**src/rtl/popcount_enum_int16_if.sv**
```systemverilog
// Handshake bundle for the popcount enumerator: start/K request side and the
// valid/ready word stream with its status flags.
interface popcount_enum_int16_if #(
    parameter int WIDTH = 16,
    parameter int CW    = $clog2(WIDTH + 1),
    parameter int IDXW  = 14
);
    logic             start;
    logic [CW-1:0]    K;
    logic             busy;
    logic             out_valid;
    logic             out_ready;
    logic [WIDTH-1:0] out_data;
    logic [IDXW-1:0]  out_idx;
    logic             out_last;
    logic             done;
    logic             err;

    modport master (
        input  start, K, out_ready,
        output busy, out_valid, out_data, out_idx, out_last, done, err
    );

    modport slave (
        output start, K, out_ready,
        input  busy, out_valid, out_data, out_idx, out_last, done, err
    );
endinterface

```
**src/rtl/popcount_enum_int16.sv**
```systemverilog
// Streams every WIDTH-bit word with exactly K bits set, in ascending order,
// using Gosper's next-combination step; one word per accepted beat.
module popcount_enum_int16 #(
    parameter int WIDTH = 16,
    parameter int CW    = $clog2(WIDTH + 1),
    parameter int IDXW  = 14
) (
    input  logic                 clk,
    input  logic                 rst,
    popcount_enum_int16_if.master bus
);
    localparam int            SW    = $clog2(WIDTH);
    localparam logic [CW-1:0] K_MAX = CW'(WIDTH);

    typedef enum logic [1:0] {IDLE, RUN, DONE} state_t;

    state_t           state;
    logic [WIDTH-1:0] data_q;
    logic [WIDTH-1:0] last_mask;
    logic [IDXW-1:0]  idx_q;
    logic             valid_q;
    logic             last_q;
    logic             busy_q;
    logic             done_q;
    logic             err_q;

    logic [WIDTH-1:0] low_bit;
    logic [WIDTH-1:0] ripple;
    logic [WIDTH-1:0] nxt;

    // Low n bits set; n == WIDTH needs the extra bit so the shift does not wrap.
    function automatic logic [WIDTH-1:0] ones(input logic [CW-1:0] n);
        logic [WIDTH:0] t;
        t = (WIDTH + 1)'(1) << n;
        t = t - (WIDTH + 1)'(1);
        return t[WIDTH-1:0];
    endfunction

    function automatic logic [SW-1:0] ctz(input logic [WIDTH-1:0] c);
        logic [SW-1:0] pos;
        pos = '0;
        for (int unsigned i = WIDTH; i > 0; i--) begin
            if (c[i-1]) pos = SW'(i - 1);
        end
        return pos;
    endfunction

    always_comb begin
        low_bit = data_q & (~data_q + WIDTH'(1));
        ripple  = data_q + low_bit;
        nxt     = (((ripple ^ data_q) >> 2) >> ctz(low_bit)) | ripple;
    end

    always_ff @(posedge clk or posedge rst) begin
        if (rst) begin
            state     <= IDLE;
            data_q    <= '0;
            last_mask <= '0;
            idx_q     <= '0;
            valid_q   <= 1'b0;
            last_q    <= 1'b0;
            busy_q    <= 1'b0;
            done_q    <= 1'b0;
            err_q     <= 1'b0;
        end else begin
            done_q <= 1'b0;
            err_q  <= 1'b0;
            case (state)
                IDLE: begin
                    if (bus.start) begin
                        if (bus.K > K_MAX) begin
                            err_q <= 1'b1;
                        end else begin
                            state     <= RUN;
                            busy_q    <= 1'b1;
                            valid_q   <= 1'b1;
                            data_q    <= ones(bus.K);
                            idx_q     <= '0;
                            last_mask <= ~ones(K_MAX - bus.K);
                            last_q    <= (ones(bus.K) == ~ones(K_MAX - bus.K));
                        end
                    end
                end
                RUN: begin
                    if (valid_q && bus.out_ready) begin
                        if (last_q) begin
                            state   <= DONE;
                            valid_q <= 1'b0;
                            last_q  <= 1'b0;
                            busy_q  <= 1'b0;
                            done_q  <= 1'b1;
                        end else begin
                            data_q <= nxt;
                            idx_q  <= idx_q + IDXW'(1);
                            last_q <= (nxt == last_mask);
                        end
                    end
                end
                DONE:    state <= IDLE;
                default: state <= IDLE;
            endcase
        end
    end

    assign bus.busy      = busy_q;
    assign bus.out_valid = valid_q;
    assign bus.out_data  = data_q;
    assign bus.out_idx   = idx_q;
    assign bus.out_last  = last_q;
    assign bus.done      = done_q;
    assign bus.err       = err_q;
endmodule

```
**src/flat_wrapper.sv**
```systemverilog
// flat-port wrapper written by rule: the top's interface ports become plain ports
module popcount_enum_int16_flat 
#(
    parameter int WIDTH = 16,
    parameter int CW    = $clog2(WIDTH + 1),
    parameter int IDXW  = 14
)
  (clk, rst, bus_start, bus_K, bus_out_ready, bus_busy, bus_out_valid, bus_out_data, bus_out_idx, bus_out_last, bus_done, bus_err);
  popcount_enum_int16_if #(.WIDTH(WIDTH), .CW(CW), .IDXW(IDXW)) bus_i ();
  input  logic clk;
  input  logic rst;
  input wire logic [$bits(bus_i.start)-1:0] bus_start;
  input wire logic [$bits(bus_i.K)-1:0] bus_K;
  input wire logic [$bits(bus_i.out_ready)-1:0] bus_out_ready;
  output wire logic [$bits(bus_i.busy)-1:0] bus_busy;
  output wire logic [$bits(bus_i.out_valid)-1:0] bus_out_valid;
  output wire logic [$bits(bus_i.out_data)-1:0] bus_out_data;
  output wire logic [$bits(bus_i.out_idx)-1:0] bus_out_idx;
  output wire logic [$bits(bus_i.out_last)-1:0] bus_out_last;
  output wire logic [$bits(bus_i.done)-1:0] bus_done;
  output wire logic [$bits(bus_i.err)-1:0] bus_err;
  assign bus_i.start = bus_start;
  assign bus_i.K = bus_K;
  assign bus_i.out_ready = bus_out_ready;
  assign bus_busy = bus_i.busy;
  assign bus_out_valid = bus_i.out_valid;
  assign bus_out_data = bus_i.out_data;
  assign bus_out_idx = bus_i.out_idx;
  assign bus_out_last = bus_i.out_last;
  assign bus_done = bus_i.done;
  assign bus_err = bus_i.err;
  popcount_enum_int16 #(.WIDTH(WIDTH), .CW(CW), .IDXW(IDXW)) u_core (.clk(clk), .rst(rst), .bus(bus_i));
endmodule
```
**config.mk**
```make
export PLATFORM = asap7
export DESIGN_NAME = popcount_enum_int16_flat
export DESIGN_NICKNAME = d
export VERILOG_FILES = /design/src/rtl/popcount_enum_int16_if.sv /design/src/rtl/popcount_enum_int16.sv /design/src/flat_wrapper.sv
export SDC_FILE = /design/constraint.sdc
export NUM_CORES = 1
export LEC_CHECK = 0
export BUFFER_PORTS_ARGS = -buffer_cell BUFx2_ASAP7_75t_R
export CORE_ASPECT_RATIO = 1.1
export CORE_MARGIN = 1
export CORE_UTILIZATION = 25
export CORNER = BC
export DETAILED_ROUTE_END_ITERATION = 12
export SYNTH_ARGS = -nofsm -noshare
export SYNTH_HDL_FRONTEND = slang
export SYNTH_SLANG_ARGS = --single-unit
```
**constraint.sdc**
```tcl
# times in ps, capacitances in fF
create_clock -name clk -period 1160 [get_ports clk]
set_input_delay 348 -clock clk [delete_from_list [all_inputs] [get_ports clk]]
set_output_delay 348 -clock clk [all_outputs]
set_load 2 [all_outputs]
```
==> results.json <==
{
  "clock.fmax_ghz": 1.41,
  "reg2regPathDepth": 12,
  "combPwrFrac_pct": 70.9,
  "io_pins": 44,
  "swShare_pct": 47.8,
  "clock_path_buffers": 2,
  "netlist_top_cells_area": "DFFASRHQNx1 26%, AO21x1 7.0%, NAND2x1 6.2%",
  "drv_slew": 0,
  "wl_m3_um": 1000,
  "total_leakage_power_nw": 46.6,
  "p_per_area_mw_per_mm2": 8320,
  "cts_buffers": 5,
  "grt_pass1_wl_um": 3010,
  "antenna_left": 0,
  "nNetsFinal": 688,
  "cts_setup_buffers": 0,
  "initial_core_util_pct": 25.4,
  "cp-start-kind": "primary input",
  "grt_start_max_net_pins": 53,
  "grt_overflow": 0,
  "synth_top_area_share_pct": 25.9,
  "wl_m4_um": 183,
  "gp_congestion": 0.602,
  "path_buf_inv": 1,
  "syn_area_um2": 76.1,
  "holdWs_ps": 42.7,
  "fin_tns_setup_ps": 0,
  "area_growth_pct": 8.87,
  "routed_via_density": 7.70,
  "fillers": 1417,
  "cts_tree": "done",
  "core_area_um2": 300,
  "wl_m2_um": 761,
  "critPathMaxFanout": 41,
  "ys_types": 44,
  "setup_viol": 0,
  "firstDrtPassIters": 4,
  "arrival_ps": 740,
  "maxCapViolations": 0,
  "async_flop_share_pct": 100,
  "clkSinkCount": 52,
  "yosysWarnings": 1,
  "place_area_um2": 81.9,
  "drc_errors": 0,
  "cp_num_cells": 13,
  "multiInputGateArea_um2": 50.3,
  "die-area_um2": 378,
  "path_class": "primary input to flip-flop",
  "num_rows": 67,
  "die_x_um": 18.6,
  "synth-seq-cells": 52,
  "synthTopCellsByCount": "61 x AO21x1, 56 x INVx1, 54 x NAND2x1, 52 x DFFASRHQNx1, 45 x OR3x1",
  "status": "finished clean",
  "power_frac_seq_pct": 23.1,
  "regArea_um2": 19.7,
  "synth_flop_cell": "DFFASRHQNx1",
  "vias": 6264,
  "hold_violations": 0,
  "wl_per_cell_um": 2.45,
  "numPortBuffers": 43,
  "utilization_pct": 27.6,
  "worstPathRequired_ps": 1192,
  "synth-seq-area-share_pct": 25.9,
  "yosysMostFrequentCell": "AO21x1",
  "crit_chain": "BUFx2 -> OR3x2 -> OR2x2 -> AO21x2 -> AO21x2 -> OR5x1 -> OR2x2 -> OR3x1 -> OR3x1 -> OR3x1 -> OR2x2 -> XNOR2x1 -> AND2x4",
  "stdcell_area_um2": 82.8,
  "p_sw_mw": 0.330,
  "clk_latency_ps": 45,
  "cp_slowest_cell": "AO21x2",
  "relSlewSlack_pct": 58.2,
  "rsz0062_at_grt": "false",
  "drtIter0Drc": 205,
  "p_clk_share_pct": 6.0,
  "syn_avg_cell_area_um2": 0.123,
  "hp-class": "flip-flop to flip-flop",
  "cp-end-kind": "flip-flop",
  "clock-skew-final_ps": 3.56,
  "syn-instance-count": 621,
  "period_needed_ps": 708,
  "wl_um": 2000,
  "hold_buffers": 0,
  "ir_worst_vdd_mv": 1.37,
  "drive_gt1_share_pct": 31.5,
  "min_period_over_period_pct": 61.0,
  "cts.htree.levels": 2,
  "slowest_delay_ps": 56,
  "grt_pass1_vias": 5344,
  "track_usage_pct": 6.26,
  "worstMarginPinSlew_ps": 134,
  "path_clk_slew_ps": 23,
  "cts_resized": 0,
  "yosysTopAreaCell": "DFFASRHQNx1",
  "antenna_cells": 0,
  "die_y_um": 20.3,
  "clock-root-buffer": "BUFx4",
  "p_int_mw": 0.360,
  "hold_depth": 1,
  "cp_top_family": "simple AND/OR/NAND/NOR gates",
  "dpl.hpwl_um": 1560
}
[worst reg2reg max path, stage by stage (launching register included)]
cell	delay, ps
DFFASRHQNx1	82
AND4x1	59
AND2x2	40
AOI211x1	64
AND2x4	42
NAND2x1	11
AO211x2	26
AO31x2	18
AND4x1	22
OA211x2	21
AND5x2	23
AND4x1	23
AO21x2	15
[placed cells by master, fill, tap and decap left out, drive strengths merged, types with 12 or more instances in the layout]
cell and n:
AND4 12, AOI21 12, NOR2 19, OR2 19
INV 58, OA21 33, AND2 34, TIEHI 52
NAND2 55, OR3 46, DFFASRHQN 52, OA211 40
AO21 64, BUF 50, XNOR2 15, AND3 29
[worst paths after layout]
check	from	slack (ps)	to
max	bus_K[1]	452	u_core.bus.out_idx[13]$_DFFE_PP0P_
min	u_core.bus.out_idx[0]$_DFFE_PP0P_	43	u_core.bus.out_idx[0]$_DFFE_PP0P_
max reg2reg	u_core.bus.out_data[2]$_DFFE_PP0P_	702	u_core.bus.out_last$_DFFE_PP0P_
min reg2reg	u_core.bus.out_idx[0]$_DFFE_PP0P_	43	u_core.bus.out_idx[0]$_DFFE_PP0P_
max in group asynchronous	rst	791	u_core.bus.out_data[13]$_DFFE_PP0P_
min in group asynchronous	rst	331	u_core.bus.out_idx[8]$_DFFE_PP0P_
[sequential cells by signal (all words and copies together) (netlist names)]
register,count
u_core.bus.err,1
u_core.last_mask,16
u_core.bus.done,1
u_core.bus.out_idx,14
u_core.bus.out_valid,1
u_core.bus.out_last,1
u_core.bus.out_data,16
u_core.state,2
[area by class of cell]
cell class | count | share of cell area, %
Multi-Input combinational cell | 468 | 60.8
Sequential cell | 52 | 23.8
Tap cell | 134 | 4.72
Timing Repair Buffer | 44 | 3.89
Inverter | 56 | 2.96
Tie cell | 52 | 2.75
Clock buffer | 6 | 0.898
Clock inverter | 2 | 0.246
[power by group through the flow]
stage / Sequential, mW / Combinational, mW / Clock, mW
2_1_floorplan: 0.123 / 0.466 / 0
3_3_place_gp: 0.161 / 0.486 / 0
3_5_place_dp: 0.161 / 0.485 / 0
4_1_cts: 0.159 / 0.487 / 0.0420
5_1_grt: 0.162 / 0.508 / 0.0438
6_report: 0.159 / 0.489 / 0.0413
[through the flow]
stage,setup WS (ps),power [mW],instances
3_5_place_dp,412,0.646,806
6_report,452,0.689,814
5_1_grt,445,0.714,814
2_1_floorplan,499,0.589,672
3_3_place_gp,415,0.647,806
4_1_cts,460,0.688,814
[cell families (layout without fill, tap and decap cells)]
| group | count (synthesis) | count (layout) | share of synthesized area (%) |
|---|---|---|---|
| flip-flops | 52 | 52 | 25.9 |
| AO/OA/AOI/OAI | 205 | 205 | 31.7 |
| AND/OR/NAND/NOR | 246 | 246 | 30.8 |
| XOR/XNOR | 17 | 17 | 3.64 |
| other | 1 | 52 | 0.0575 |
| buffers and inverters | 100 | 108 | 7.89 |
[layer usage]
metal	vias up	part of all wire (%)	track usage, %
M5	0	2.5	1.15
M1	2292	-	-
M2	3544	38	15.2
M3	388	50	12.8
M7	-	0	0
M6	0	0	0
M4	40	9.2	1.08
Power figures use the tool's default switching activity.
